[src/rtl/spi_slave_byte.sv]
`default_nettype none
// ============================================================================
//  Module   : spi_slave_byte
//  Purpose  : SPI responder oversampled on sclk_common. Deserialises MOSI into
//             bytes pushed to an RX FIFO write port and serialises bytes from a
//             show-ahead TX FIFO onto MISO, MSB first. Frames are delimited by
//             spi_n_cs; each frame is expected to carry BYTES_PER_FRAME bytes.
//  Ports    :
//    sclk_common  in   oversampling clock (>= 8x spi_sclk)
//    n_rst        in   asynchronous active-low reset
//    spi_n_cs     in   chip select from master (asynchronous)
//    spi_sclk     in   SPI clock from master (asynchronous)
//    spi_mosi     in   serial data from master (asynchronous)
//    spi_miso     out  serial data to master
//    spi_miso_oe  out  MISO output enable (high while a frame is active)
//    tx_data      in   TX FIFO head (show-ahead)
//    tx_empty     in   TX FIFO empty
//    tx_rdreq     out  TX FIFO pop, one-cycle pulse
//    rx_data      out  received byte
//    rx_wrreq     out  RX FIFO push, one-cycle pulse
//    byte_idx     out  index of the byte in progress within the frame
//    frame_done   out  pulse: frame closed with exactly BYTES_PER_FRAME bytes
//    frame_err    out  pulse: frame closed in any other state
//    tx_underrun  out  pulse: DEFAULT_TX substituted for an in-frame byte
//    busy         out  frame in progress
//  Revision : 1.0  initial release
// ============================================================================
module spi_slave_byte #(
  parameter int         CPOL            = 0,
  parameter int         CPHA            = 0,
  parameter int         BYTES_PER_FRAME = 2,
  parameter logic [7:0] DEFAULT_TX      = 8'hFF
) (
  input  logic       sclk_common,
  input  logic       n_rst,
  input  logic       spi_n_cs,
  input  logic       spi_sclk,
  input  logic       spi_mosi,
  output logic       spi_miso,
  output logic       spi_miso_oe,
  input  logic [7:0] tx_data,
  input  logic       tx_empty,
  output logic       tx_rdreq,
  output logic [7:0] rx_data,
  output logic       rx_wrreq,
  output logic [7:0] byte_idx,
  output logic       frame_done,
  output logic       frame_err,
  output logic       tx_underrun,
  output logic       busy
);

  localparam logic       c_cpol = (CPOL != 0);
  localparam logic       c_cpha = (CPHA != 0);
  localparam logic [7:0] c_bpf  = 8'(BYTES_PER_FRAME);

  typedef enum logic [0:0] {
    ST_IDLE   = 1'b0,
    ST_ACTIVE = 1'b1
  } state_t;

  // --------------------------------------------------------------------------
  // State
  // --------------------------------------------------------------------------
  logic       cs_meta_q,   cs_meta_d;
  logic       cs_sync_q,   cs_sync_d;
  logic       cs_prev_q,   cs_prev_d;
  logic       sclk_meta_q, sclk_meta_d;
  logic       sclk_sync_q, sclk_sync_d;
  logic       sclk_prev_q, sclk_prev_d;
  logic       mosi_meta_q, mosi_meta_d;
  logic       mosi_sync_q, mosi_sync_d;

  logic       armed_q,     armed_d;
  state_t     state_q,     state_d;
  logic [2:0] bit_cnt_q,   bit_cnt_d;
  logic [7:0] byte_idx_q,  byte_idx_d;
  logic [6:0] rx_sr_q,     rx_sr_d;
  logic [6:0] tx_sr_q,     tx_sr_d;   // bits still to be sent after the one on MISO

  logic       miso_q,      miso_d;
  logic       miso_oe_q,   miso_oe_d;
  logic       busy_q,      busy_d;
  logic       tx_rdreq_q,  tx_rdreq_d;
  logic [7:0] rx_data_q,   rx_data_d;
  logic       rx_wrreq_q,  rx_wrreq_d;
  logic       done_q,      done_d;
  logic       err_q,       err_d;
  logic       under_q,     under_d;

  // --------------------------------------------------------------------------
  // Edge events on the synchronised bus
  // --------------------------------------------------------------------------
  logic cs_fall, cs_rise;
  logic sclk_rise, sclk_fall;
  logic lead_edge, trail_edge;
  logic sample_edge, shift_edge;

  assign cs_fall   = cs_prev_q & ~cs_sync_q;
  assign cs_rise   = ~cs_prev_q & cs_sync_q;
  assign sclk_rise = ~sclk_prev_q & sclk_sync_q;
  assign sclk_fall = sclk_prev_q & ~sclk_sync_q;

  // Leading edge leaves the idle level, trailing edge returns to it.
  assign lead_edge   = c_cpol ? sclk_fall : sclk_rise;
  assign trail_edge  = c_cpol ? sclk_rise : sclk_fall;
  assign sample_edge = c_cpha ? trail_edge : lead_edge;
  assign shift_edge  = c_cpha ? lead_edge  : trail_edge;

  // --------------------------------------------------------------------------
  // Byte load source
  // --------------------------------------------------------------------------
  logic       frame_start;
  logic       shift_load_ok;
  logic       do_load;
  logic [7:0] load_idx;
  logic       load_in_frame;
  logic [7:0] load_byte;
  logic       load_pop;
  logic       load_under;

  assign frame_start = (state_q == ST_IDLE) & cs_fall & armed_q;

  // With CPHA=0 the first byte is loaded at n_cs fall, so the shift edge only
  // loads on later byte boundaries; with CPHA=1 every byte is loaded on a
  // shift edge, including the first.
  assign shift_load_ok = (bit_cnt_q == 3'd0) & (c_cpha | (byte_idx_q != 8'd0));

  assign do_load = (frame_start & ~c_cpha) |
                   ((state_q == ST_ACTIVE) & ~cs_rise & shift_edge & shift_load_ok);

  // byte_idx_q still holds the previous frame's count while idle, so the
  // frame-start load must look at index 0.
  assign load_idx      = (state_q == ST_IDLE) ? 8'd0 : byte_idx_q;
  assign load_in_frame = (load_idx < c_bpf);
  assign load_pop      = load_in_frame & ~tx_empty;
  assign load_under    = load_in_frame & tx_empty;
  assign load_byte     = load_pop ? tx_data : DEFAULT_TX;

  // --------------------------------------------------------------------------
  // Next-state logic
  // --------------------------------------------------------------------------
  always_comb begin
    cs_meta_d   = spi_n_cs;
    cs_sync_d   = cs_meta_q;
    cs_prev_d   = cs_sync_q;
    sclk_meta_d = spi_sclk;
    sclk_sync_d = sclk_meta_q;
    sclk_prev_d = sclk_sync_q;
    mosi_meta_d = spi_mosi;
    mosi_sync_d = mosi_meta_q;

    // Once n_cs has been seen high the bus is trusted until the next reset.
    armed_d     = armed_q | cs_sync_q;

    state_d     = state_q;
    bit_cnt_d   = bit_cnt_q;
    byte_idx_d  = byte_idx_q;
    rx_sr_d     = rx_sr_q;
    tx_sr_d     = tx_sr_q;
    miso_d      = miso_q;
    miso_oe_d   = miso_oe_q;
    busy_d      = busy_q;
    rx_data_d   = rx_data_q;

    tx_rdreq_d  = 1'b0;
    rx_wrreq_d  = 1'b0;
    done_d      = 1'b0;
    err_d       = 1'b0;
    under_d     = 1'b0;

    case (state_q)
      ST_IDLE: begin
        if (frame_start) begin
          state_d    = ST_ACTIVE;
          bit_cnt_d  = 3'd0;
          byte_idx_d = 8'd0;
          rx_sr_d    = 7'd0;
          busy_d     = 1'b1;
          miso_oe_d  = 1'b1;
        end
      end

      ST_ACTIVE: begin
        if (cs_rise) begin
          // Chip-select release wins over any coincident sample edge; an
          // unfinished byte is simply dropped.
          state_d   = ST_IDLE;
          busy_d    = 1'b0;
          miso_oe_d = 1'b0;
          miso_d    = 1'b1;
          if ((bit_cnt_q == 3'd0) && (byte_idx_q == c_bpf)) begin
            done_d = 1'b1;
          end else begin
            err_d = 1'b1;
          end
        end else begin
          if (sample_edge) begin
            rx_sr_d   = {rx_sr_q[5:0], mosi_sync_q};
            bit_cnt_d = bit_cnt_q + 3'd1;
            if (bit_cnt_q == 3'd7) begin
              rx_data_d  = {rx_sr_q, mosi_sync_q};
              rx_wrreq_d = 1'b1;
              if (byte_idx_q != 8'hFF) begin
                byte_idx_d = byte_idx_q + 8'd1;
              end
            end
          end
          if (shift_edge && !do_load) begin
            miso_d  = tx_sr_q[6];
            tx_sr_d = {tx_sr_q[5:0], 1'b0};
          end
        end
      end

      default: begin
        state_d = ST_IDLE;
      end
    endcase

    // The loaded MSB is presented on MISO in the load cycle itself.
    if (do_load) begin
      miso_d     = load_byte[7];
      tx_sr_d    = load_byte[6:0];
      tx_rdreq_d = load_pop;
      under_d    = load_under;
    end
  end

  // --------------------------------------------------------------------------
  // Registers
  // --------------------------------------------------------------------------
  always_ff @(posedge sclk_common or negedge n_rst) begin
    if (!n_rst) begin
      // n_cs synchronisers reset low so that a bus already selected at reset
      // release never arms the block before a genuine high is seen.
      cs_meta_q   <= 1'b0;
      cs_sync_q   <= 1'b0;
      cs_prev_q   <= 1'b0;
      sclk_meta_q <= c_cpol;
      sclk_sync_q <= c_cpol;
      sclk_prev_q <= c_cpol;
      mosi_meta_q <= 1'b0;
      mosi_sync_q <= 1'b0;
      armed_q     <= 1'b0;
      state_q     <= ST_IDLE;
      bit_cnt_q   <= 3'd0;
      byte_idx_q  <= 8'd0;
      rx_sr_q     <= 7'd0;
      tx_sr_q     <= 7'd0;
      miso_q      <= 1'b1;
      miso_oe_q   <= 1'b0;
      busy_q      <= 1'b0;
      tx_rdreq_q  <= 1'b0;
      rx_data_q   <= 8'd0;
      rx_wrreq_q  <= 1'b0;
      done_q      <= 1'b0;
      err_q       <= 1'b0;
      under_q     <= 1'b0;
    end else begin
      cs_meta_q   <= cs_meta_d;
      cs_sync_q   <= cs_sync_d;
      cs_prev_q   <= cs_prev_d;
      sclk_meta_q <= sclk_meta_d;
      sclk_sync_q <= sclk_sync_d;
      sclk_prev_q <= sclk_prev_d;
      mosi_meta_q <= mosi_meta_d;
      mosi_sync_q <= mosi_sync_d;
      armed_q     <= armed_d;
      state_q     <= state_d;
      bit_cnt_q   <= bit_cnt_d;
      byte_idx_q  <= byte_idx_d;
      rx_sr_q     <= rx_sr_d;
      tx_sr_q     <= tx_sr_d;
      miso_q      <= miso_d;
      miso_oe_q   <= miso_oe_d;
      busy_q      <= busy_d;
      tx_rdreq_q  <= tx_rdreq_d;
      rx_data_q   <= rx_data_d;
      rx_wrreq_q  <= rx_wrreq_d;
      done_q      <= done_d;
      err_q       <= err_d;
      under_q     <= under_d;
    end
  end

  assign spi_miso    = miso_q;
  assign spi_miso_oe = miso_oe_q;
  assign busy        = busy_q;
  assign tx_rdreq    = tx_rdreq_q;
  assign rx_data     = rx_data_q;
  assign rx_wrreq    = rx_wrreq_q;
  assign byte_idx    = byte_idx_q;
  assign frame_done  = done_q;
  assign frame_err   = err_q;
  assign tx_underrun = under_q;

endmodule
`default_nettype wire

[config.mk]
export PLATFORM = ihp-sg13g2
export DESIGN_NAME = spi_slave_byte
export DESIGN_NICKNAME = d
export VERILOG_FILES = /design/src/rtl/spi_slave_byte.sv
export SDC_FILE = /design/constraint.sdc
export NUM_CORES = 1
export LEC_CHECK = 0
export BUFFER_PORTS_ARGS = -buffer_cell sg13g2_buf_2
export CAP_MARGIN = 20
export CELL_PAD_IN_SITES_DETAIL_PLACEMENT = 2
export CELL_PAD_IN_SITES_GLOBAL_PLACEMENT = 2
export CORE_MARGIN = 24
export CORE_UTILIZATION = 42
export DETAILED_ROUTE_END_ITERATION = 8
export GPL_TIMING_DRIVEN = 0
export PLACE_DENSITY = 0.95
export SLEW_MARGIN = 10
export SYNTH_ARGS = -nofsm -noshare
export SYNTH_HDL_FRONTEND = slang
export SYNTH_SLANG_ARGS = --single-unit
export TNS_END_PERCENT = 100
[constraint.sdc]
create_clock -name sclk_common -period 2.8 [get_ports sclk_common]
set_input_delay 0.56 -clock sclk_common [delete_from_list [all_inputs] [get_ports sclk_common]]
set_output_delay 0.56 -clock sclk_common [all_outputs]
set_load 0.005 [all_outputs]
[ihp-sg13g2_excerpts/config.mk]
# From ihp-sg13g2/config.mk (excerpt)
# A value set with ?= is a default, which the design's own settings replace.
export DONT_USE_CELLS += \
sg13g2_lgcp_1 \
sg13g2_sighold \
sg13g2_slgcp_1 \
sg13g2_dfrbp_2
export MIN_ROUTING_LAYER    ?= Metal2
export MAX_ROUTING_LAYER    ?= Metal5
[ihp-sg13g2_excerpts/tech.lef]
# From ihp-sg13g2/lef/sg13g2_tech.lef (excerpt)
LAYER Metal2
  TYPE ROUTING ;
  DIRECTION VERTICAL ;
  PITCH 0.48 ;
  WIDTH 0.20 ;
END Metal2
LAYER Metal3
  TYPE ROUTING ;
  DIRECTION HORIZONTAL ;
  PITCH 0.42 ;
  WIDTH 0.20 ;
END Metal3
LAYER Metal4
  TYPE ROUTING ;
  DIRECTION VERTICAL ;
  PITCH 0.48 ;
  WIDTH 0.20 ;
END Metal4
LAYER Metal5
  TYPE ROUTING ;
  DIRECTION HORIZONTAL ;
  PITCH 0.42 ;
  WIDTH 0.20 ;
END Metal5
# From ihp-sg13g2/lef/sg13g2_stdcell.lef (excerpt)
SITE CoreSite
  CLASS CORE ;
  SIZE 0.48 BY 3.78 ;
END CoreSite
[ihp-sg13g2_excerpts/setRC.tcl]
# From ihp-sg13g2/setRC.tcl (excerpt)
# Resistance in kohm and capacitance in pF, per um of wire. Final timing uses extracted values instead.
set_layer_rc -layer Metal2 -resistance 2.53519E-03 -capacitance 1.69121E-04
set_layer_rc -layer Metal3 -resistance 1.54329E-03 -capacitance 1.82832E-04
set_layer_rc -layer Metal4 -resistance 6.31424E-04 -capacitance 1.66454E-04
set_layer_rc -layer Metal5 -resistance 6.84051E-04 -capacitance 8.57431E-05
set_wire_rc -signal -resistance 2.07259E-03 -capacitance 1.73072E-04
set_wire_rc -clock -resistance 2.48603E-03 -capacitance 1.44812E-04
[ihp-sg13g2_excerpts/cells.lib]
/* Excerpt of the cell library that the flow read, with its values unchanged. It holds, for a
   selection of cell families, the type with the most total area after synthesis. Some cells of the
   worst setup path after synthesis are included. Some of that path's arcs have their delay table,
   in full. Of an arc's conditions, only those that set its delay on the path are kept. Further
   tables are examples, with their first few index points only. Other cells, attributes and tables
   are omitted. */
/* ihp-sg13g2/lib/sg13g2_stdcell_typ_1p20V_25C.lib */
library (sg13g2_stdcell_typ_1p20V_25C) {
  delay_model : table_lookup;
  capacitive_load_unit (1,pf);
  leakage_power_unit : "1pW";
  time_unit : "1ns";
  voltage_unit : "1V";
  nom_temperature : 25;
  nom_voltage : 1.2;
  operating_conditions (sg13g2_stdcell_typ_1p20V_25C) {
    process : 1;
    temperature : 25;
    voltage : 1.2;
  }
  power_lut_template (POWER_7x7ds1) {
    variable_1 : input_transition_time;
    variable_2 : total_output_net_capacitance;
  }
  lu_table_template (TIMING_DELAY_7x7ds1) {
    variable_1 : input_net_transition;
    variable_2 : total_output_net_capacitance;
  }
  power_lut_template (passive_POWER_7x1ds1) {
    variable_1 : input_transition_time;
  }
  cell (sg13g2_a22oi_1) {
    area : 10.8486;
    cell_leakage_power : 138.865;
    pin (Y) {
      direction : "output";
      function : "!((A1*A2)+(B1*B2))";
      max_capacitance : 0.3;
      timing () {
        related_pin : "B2";
        timing_sense : negative_unate;
        timing_type : combinational;
        when : "(A1 * !A2)";
        cell_fall (TIMING_DELAY_7x7ds1) {
          index_1 ("0.0186, 0.0966, 0.174, 0.3294, 0.6408, 1.263, 2.5074");
          index_2 ("0.001, 0.0234, 0.039, 0.0648, 0.108, 0.18, 0.3");
          values ( \
            "0.0346027, 0.128508, 0.192537, 0.297978, 0.474808, 0.768829, 1.25867", \
            "0.0598503, 0.170419, 0.23514, 0.340913, 0.517417, 0.811947, 1.30177", \
            "0.0741788, 0.206527, 0.275347, 0.382694, 0.559502, 0.853616, 1.34394", \
            "0.0935818, 0.263053, 0.343488, 0.461037, 0.642365, 0.936887, 1.42612", \
            "0.1207, 0.346919, 0.449692, 0.590871, 0.795374, 1.10384, 1.59528", \
            "0.156251, 0.466003, 0.601299, 0.786018, 1.0386, 1.39681, 1.92503", \
            "0.202641, 0.623543, 0.812434, 1.06019, 1.39482, 1.84742, 2.47895" \
          );
        }
      }
    }
    pin (A1) {
      direction : "input";
      capacitance : 0.00310361;
    }
    pin (A2) {
      direction : "input";
      capacitance : 0.00309569;
    }
    pin (B1) {
      direction : "input";
      capacitance : 0.00303787;
    }
    pin (B2) {
      direction : "input";
      capacitance : 0.00301539;
    }
  }
  cell (sg13g2_dfrbpq_1) {
    area : 48.9888;
    cell_leakage_power : 510.516;
    pin (Q) {
      direction : "output";
      function : "IQ";
      max_capacitance : 0.3;
    }
    pin (CLK) {
      direction : "input";
      capacitance : 0.00276968;
      internal_power () {
        rise_power (passive_POWER_7x1ds1) {
          index_1 ("0.0186, 0.0966");
          values ( \
            "0.0110468, 0.0106605" \
          );
        }
      }
    }
    pin (D) {
      direction : "input";
      capacitance : 0.00141962;
    }
    pin (RESET_B) {
      direction : "input";
      capacitance : 0.00508666;
    }
    ff (IQ,IQN) {
      clear : "RESET_B'";
      clocked_on : "CLK";
      next_state : "D";
    }
  }
  cell (sg13g2_mux2_1) {
    area : 18.144;
    cell_leakage_power : 246.339;
    pin (X) {
      direction : "output";
      function : "(!S*A0)+(S*A1)";
      max_capacitance : 0.3;
      internal_power () {
        related_pin : "S";
        rise_power (POWER_7x7ds1) {
          index_1 ("0.0186, 0.0966, 0.174");
          index_2 ("0.001, 0.0234");
          values ( \
            "0.00907677, 0.00945737", \
            "0.00898543, 0.00934673", \
            "0.00895423, 0.00924473" \
          );
        }
      }
    }
    pin (A0) {
      direction : "input";
      capacitance : 0.00278055;
    }
    pin (A1) {
      direction : "input";
      capacitance : 0.00288461;
    }
    pin (S) {
      direction : "input";
      capacitance : 0.00505031;
    }
  }
  cell (sg13g2_o21ai_1) {
    area : 9.072;
    cell_leakage_power : 126.64;
    pin (Y) {
      direction : "output";
      function : "!((A1+A2)*B1)";
      max_capacitance : 0.3;
    }
    pin (A1) {
      direction : "input";
      capacitance : 0.00337155;
    }
    pin (A2) {
      direction : "input";
      capacitance : 0.0033406;
    }
    pin (B1) {
      direction : "input";
      capacitance : 0.00320963;
    }
  }
  cell (sg13g2_or2_1) {
    area : 9.072;
    pin (X) {
      direction : "output";
      function : "(A+B)";
      max_capacitance : 0.3;
      timing () {
        related_pin : "B";
        timing_sense : positive_unate;
        timing_type : combinational;
        cell_fall (TIMING_DELAY_7x7ds1) {
          index_1 ("0.0186, 0.0966, 0.174, 0.3294, 0.6408, 1.263, 2.5074");
          index_2 ("0.001, 0.0234, 0.039, 0.0648, 0.108, 0.18, 0.3");
          values ( \
            "0.0860163, 0.150795, 0.186651, 0.244755, 0.340859, 0.500857, 0.767174", \
            "0.117977, 0.183621, 0.219802, 0.277703, 0.373874, 0.533891, 0.800031", \
            "0.140645, 0.207804, 0.244218, 0.302437, 0.398807, 0.558768, 0.825166", \
            "0.173712, 0.24389, 0.280525, 0.338969, 0.435678, 0.595908, 0.862273", \
            "0.219241, 0.296161, 0.333912, 0.39195, 0.488291, 0.648049, 0.914875", \
            "0.278542, 0.368128, 0.406942, 0.465618, 0.561354, 0.720658, 0.987016", \
            "0.355177, 0.464747, 0.507278, 0.568846, 0.667107, 0.827075, 1.09223" \
          );
        }
      }
    }
    pin (A) {
      direction : "input";
      capacitance : 0.00246875;
    }
    pin (B) {
      direction : "input";
      capacitance : 0.00229712;
    }
  }
}
# --- Yosys cells after proc, flatten, opt, wreduce, memory -nomap -nowiden ---
# Cells that the tools add are included.
word_totals:
  mem_count: 0
  in_bits: 14
  regBits: 50
  latch_bits: 0
  ramBits: 0
  romBits: 0
classes:
  shifts: 0
  bitwise_logic: 21
  add_sub_neg: 2
  div: 0
  n_eq_ne: 10
  mul: 0
  muxes: 42
  order_cmp: 1
  n_reduce_logical: 14
ops:
  columns: ["cell", "n"]
  rows:
  - ["8-bit two-way mux", 7]
  - ["7-bit two-way mux", 7]
  - ["1-bit two-way mux", 20]
  - ["8-bit case mux with 2 select lines", 1]
  - ["7-bit case mux with 2 select lines", 1]
  - ["1-bit bitwise AND", 12]
  - ["2-bit by 1-bit inequality test with 1-bit output, second input constant", 5]
  - ["3-bit two-way mux", 3]
  - ["8-bit by 1-bit adder with 8-bit output, second input constant", 1]
  - ["8-bit by 2-bit == test with 1-bit output, second input constant", 1]
  - ["8-bit by 2-bit less-than comparator with 1-bit output, second input constant", 1]
  - ["8-bit inequality test, second input constant", 1]
  - ["8-bit nonzero test", 1]
  - ["1-bit NOT", 7]
  - ["3-bit case mux with 2 select lines", 1]
  - ["3-bit AND reduction", 2]
  - ["5-bit AND reduction", 1]
  - ["2-bit inequality test, second input constant", 2]
  - ["1-bit case mux with 2 select lines", 2]
  - ["2-bit AND reduction", 2]
  - ["4-bit AND reduction", 1]
  - ["2-bit nonzero test", 2]
  - ["3-bit by 1-bit adder with 3-bit output, second input constant", 1]
  - ["3-bit == test, second input constant", 1]
  - ["other kinds (5)", 7]

# --- Logic depth before layout (Yosys ltp) ---
logic_depth:
  word_depth: 13
  ltp_mapped: 7
  ltp_nobuf: 5

# --- Worst setup path after synthesis ---
# OpenSTA, ideal clock, no wires.
synth_timing:
  path_kind: "in2reg"
  startpoint: "input port tx_empty"
  endpoint: "register tx_sr_q[1]"
  required_ns: 2.678
  stages: 6
  setup_slack_ns: 1.511
  arrival_time_ns: 1.168
  setup_ns: 0.122
  cell_sequence: "nor4_1 a22oi_1 buf_1 or2_1 mux2_1 mux2_1"
synth_via:
  elab_chain_cells: 4
synth_lines:
  columns: ["element", "line_no", "rtl"]
  rows:
  - ["start, declared", "42", "input logic tx_empty,"]
  - ["1-bit NOT", "136", "assign load_pop = load_in_frame & ~tx_empty;"]
  - ["1-bit bitwise AND", "136", null]
  - ["8-bit two-way mux", "138", "assign load_byte = load_pop ? tx_data : DEFAULT_TX;"]
  - ["7-bit two-way mux", "222", "if (do_load) begin"]
  - ["end signal, assigned", "274", "tx_sr_q <= tx_sr_d;"]
  - ["end, declared", "79", "logic [6:0] tx_sr_q, tx_sr_d;"]
# Every way passes these cells.
# A chain may end at the register's enable or synchronous reset.

# --- Worst setup path in the final report ---
layout_timing:
  startpoint: "register state_q"
  endpoint: "register tx_sr_q[1]"
layout_via:
  elab_chain_cells: 8
layout_lines:
  columns: ["element", "line_no", "rtl"]
  rows:
  - ["start, declared", "75", "state_t state_q, state_d;"]
  - ["start signal, assigned", "270", "state_q <= state_d;"]
  - ["branches (longest 8 deep; another with 8-bit by 2-bit less-than comparator with 1-bit output)", null, null]
# Parallel ways; which one is timed is not known.

# --- The excerpt's cells in the synthesized netlist ---
synth_cells_by_type:
  columns: ["lib_cell", "n", "total_area_um2"]
  rows:
  - ["dfrbpq_1", 50, 2449.4]
  - ["mux2_1", 20, 362.9]
  - ["o21ai_1", 15, 136.1]
  - ["a22oi_1", 10, 108.5]
  - ["or2_1", 10, 90.7]
  - ["types not in the excerpt (20)", 93, 836.4]
  - ["all cells", 198, 3984.0]

# --- Slew, load and delay along the worst setup path after synthesis ---
# OpenSTA, ideal clock, no wires.
synth_launch:
  path_kind: "in2reg"
  input_arrival_ns: 0.5600
synth_arcs:
  columns: ["lib_cell", "arc", "edges", "in_slew_ns", "fanout", "load_cap_pF", "cell_delay_ns", "out_arrival_ns"]
  rows:
  - ["nor4_1", "D to Y", "fall to rise", 0.0000, 1, 0.0031, 0.0904, 0.6504]
  - ["a22oi_1", "B2 to Y", "rise to fall", 0.1168, 1, 0.0022, 0.0700, 0.7204]
  - ["buf_1", "A to X", "fall to fall", 0.0596, 9, 0.0214, 0.1209, 0.8413]
  - ["or2_1", "B to X", "fall to fall", 0.0744, 1, 0.0028, 0.1142, 0.9556]
  - ["mux2_1", "A1 to X", "fall to fall", 0.0286, 1, 0.0027, 0.1068, 1.0624]
  - ["mux2_1", "A0 to X", "fall to fall", 0.0347, 1, 0.0014, 0.1051, 1.1676]
synth_capture:
  arrival_time_ns: 1.1676
  required_ns: 2.6783
  setup_slack_ns: 1.5107

==> impl_metrics.json <==
{
  "grt_overflow_total": 0,
  "firstDrtPassIters": 4,
  "leakagePower_nw": 301.2,
  "hpwl_um": 6155,
  "area_growth_pct": 15.26,
  "clock_sinks": 50,
  "synth_warnings": 1,
  "cp-startpoint": "state_q",
  "setup.worst_path.end_class": "flip-flop",
  "layout_commonest_cell": "dfrbpq_1",
  "max_cap_violations": 0,
  "fp.dieArea_sq_mm": 0.02114,
  "synth_top_cell_by_area": "dfrbpq_1",
  "grt_setup_unrepaired": "no",
  "postCtsHoldBufs": 0,
  "r2r_start": "state_q",
  "final_cell_mix": "dfrbpq_1, buf_2, inv_1, buf_1, mux2_1",
  "drc": 0,
  "fin_hold_ws_ps": 191.1,
  "rows": 25,
  "viasPerCell": 6.328,
  "synth.distinct_cells": 25,
  "grt_antenna_before_repair": 0,
  "netlist_area_sq_mm": 0.003984,
  "hp-class": "reg -> reg",
  "diodes": 0,
  "ir_drop_mv": 2.454,
  "ant_nets": 0,
  "nWellTaps": 0,
  "fin_crit_ps": 1694,
  "drv_fanout": 0,
  "coreArea_sq_mm": 0.009163,
  "setup_viol": 0,
  "regToRegSetupSlack_ps": 1110,
  "cts_setup_buffers": 0,
  "reg2regPathDepth": 9,
  "cts_buffers": 9,
  "dp.cells": 250,
  "drive_gt1_share_pct": 20.00,
  "slew_viol_final": 0,
  "fin_skew_ps": 8.754,
  "synth_area_leaders": "dfrbpq_1, mux2_1, o21ai_1, a22oi_1, a21o_1",
  "syn_nets": 212,
  "relSlewSlack_pct": 86.39,
  "gp_congestion": 0.4878,
  "io_pins": 38,
  "htreeDepth": 3,
  "fill_cells": 570,
  "cts_buffer_depth": 2,
  "avgSynthCellArea_sq_um": 20.12,
  "routed_wl_um": 8026,
  "hold_viol_final": 0,
  "grt_max_degree": 9,
  "cts_resized": 0,
  "dieHeight_um": 145.4,
  "worstMarginPinSlew_ps": 341.2,
  "worst-setup-path-type": "reg -> reg",
  "clkLatencyLatePin_ps": 240,
  "p_per_area_mw_per_mm2": 344.9,
  "nets": 275,
  "critPathCapture": "tx_sr_q[1]",
  "status": "finished, final reports clean",
  "cp_max_fo": 8,
  "r2r-end": "tx_sr_q[1]",
  "grt_pass1_wl_um": 12600,
  "initial_utilization_pct": 43.49,
  "required_ps": 2920,
  "initialDrtViolationCount": 92,
  "cts_tree": "built",
  "synth_seq_area_share_pct": 61.48,
  "fmax_mhz": 590.5,
  "io_buffers": 37,
  "track_usage_pct": 5.289,
  "yosys.area.top_type_share_pct": 61.48,
  "utilization_pct": 50.12,
  "synthCells": 198,
  "first_global_vias": 1799,
  "fin_setup_tns_ps": 0,
  "final_cells": 265,
  "timing.final.crit_share_pct": 60.49,
  "clock-root-buffer": "buf_4",
  "arrival_ps": 1810,
  "path_clk_slew_ps": 60,
  "routed-via-count": 1677,
  "wl_per_cell_um": 30.29,
  "fp.dieW_um": 145.4,
  "critPathLaunchType": "flip-flop",
  "ys_ff_latch": 50
}
==> cell usage after synthesis <==
cell type   n
a21o_1      8
a21oi_1     3
a221oi_1    1
a22oi_1    10
and2_1      2
and3_1      3
and4_1      1
buf_1       6
buf_2       5
dfrbpq_1   50
inv_1      15
mux2_1     20
nand2_1     7
nand2b_1    4
nand3_1     7
nand3b_1    1
nand4_1     3
nor2_1     13
nor2b_1     7
nor3_1      2
nor4_1      2
nor4_2      2
o21ai_1    15
or2_1      10
xnor2_1     1
==> per-stage QoR <==
step | total power, W | setup slack, ps | instance area, sq um
finish | 0.001584 | 1106 | 4592
global route | 0.001645 | 964.2 | 4592
CTS | 0.001595 | 1083 | 4592
detailed placement | 0.001314 | 1134 | 4429
global placement | 0.001295 | 1349 | 4320
floorplan | 0.001241 | 1511 | 3984
==> registers in the layout, summed over array words and instances (netlist names), 3 cells and up <==
register	cells
rx_data	8
rx_sr_q	7
tx_sr_q	7
byte_idx	8
bit_cnt_q	3
==> report_power, final <==
group / internal, W / total (W) / switching, W
registers: 0.00108 / 0.00112 / 0.0000373
logic: 0.0000951 / 0.000180 / 0.0000844
clock network: 0.000125 / 0.000285 / 0.000159
total: 0.00130 / 0.00158 / 0.000281
==> critical path: stages, from the launching register on <==
cell      delay [ps]
dfrbpq_1         240
inv_1            170
and3_1           160
buf_2             90
buf_1            200
a21o_1           120
buf_2             90
buf_1            200
mux2_1           210
mux2_1           110
==> layer usage <==
layer   track usage [%]  vias up  wire, um
Metal5                0        -         7
Metal4                0        2       114
Metal3            7.462       21      3281
Metal2            14.54      804      4624
Metal1                -      850         -
==> worst min-delay path by stage <==
stage                     start  slack (ps)  cells past startpoint           to
floorplan             cs_meta_q         180                      0    cs_prev_d
global placement    mosi_meta_q         190                      0  mosi_sync_q
detailed placement    cs_meta_q         190                      0    cs_prev_d
CTS                   cs_meta_q         190                      0    cs_prev_d
global route          cs_meta_q         200                      0    cs_prev_d
finish                cs_meta_q         190                      0    cs_prev_d
==> final cells by class <==
type	count	area, sq um	share of cell area, %
clock buffer	9	130.6	2.845
sequential	50	2449	53.34
timing repair buffer	52	444.5	9.680
multi-input combinational	122	1364	29.71
inverter	15	81.65	1.778
buffer	11	88.91	1.936
clock inverter	6	32.66	0.7112
==> cells by family (layout without fill, tap and decap cells) <==
family	count (synthesis)	after routing	synth area share [%]
simple gates	64	64	15.03
flops	50	50	61.48
compound gates	37	37	9.736
buf+inv	26	93	4.281
mux	20	20	9.108
xor+xnor	1	1	0.3643
No activity file was read; power rests on OpenSTA's default activity.
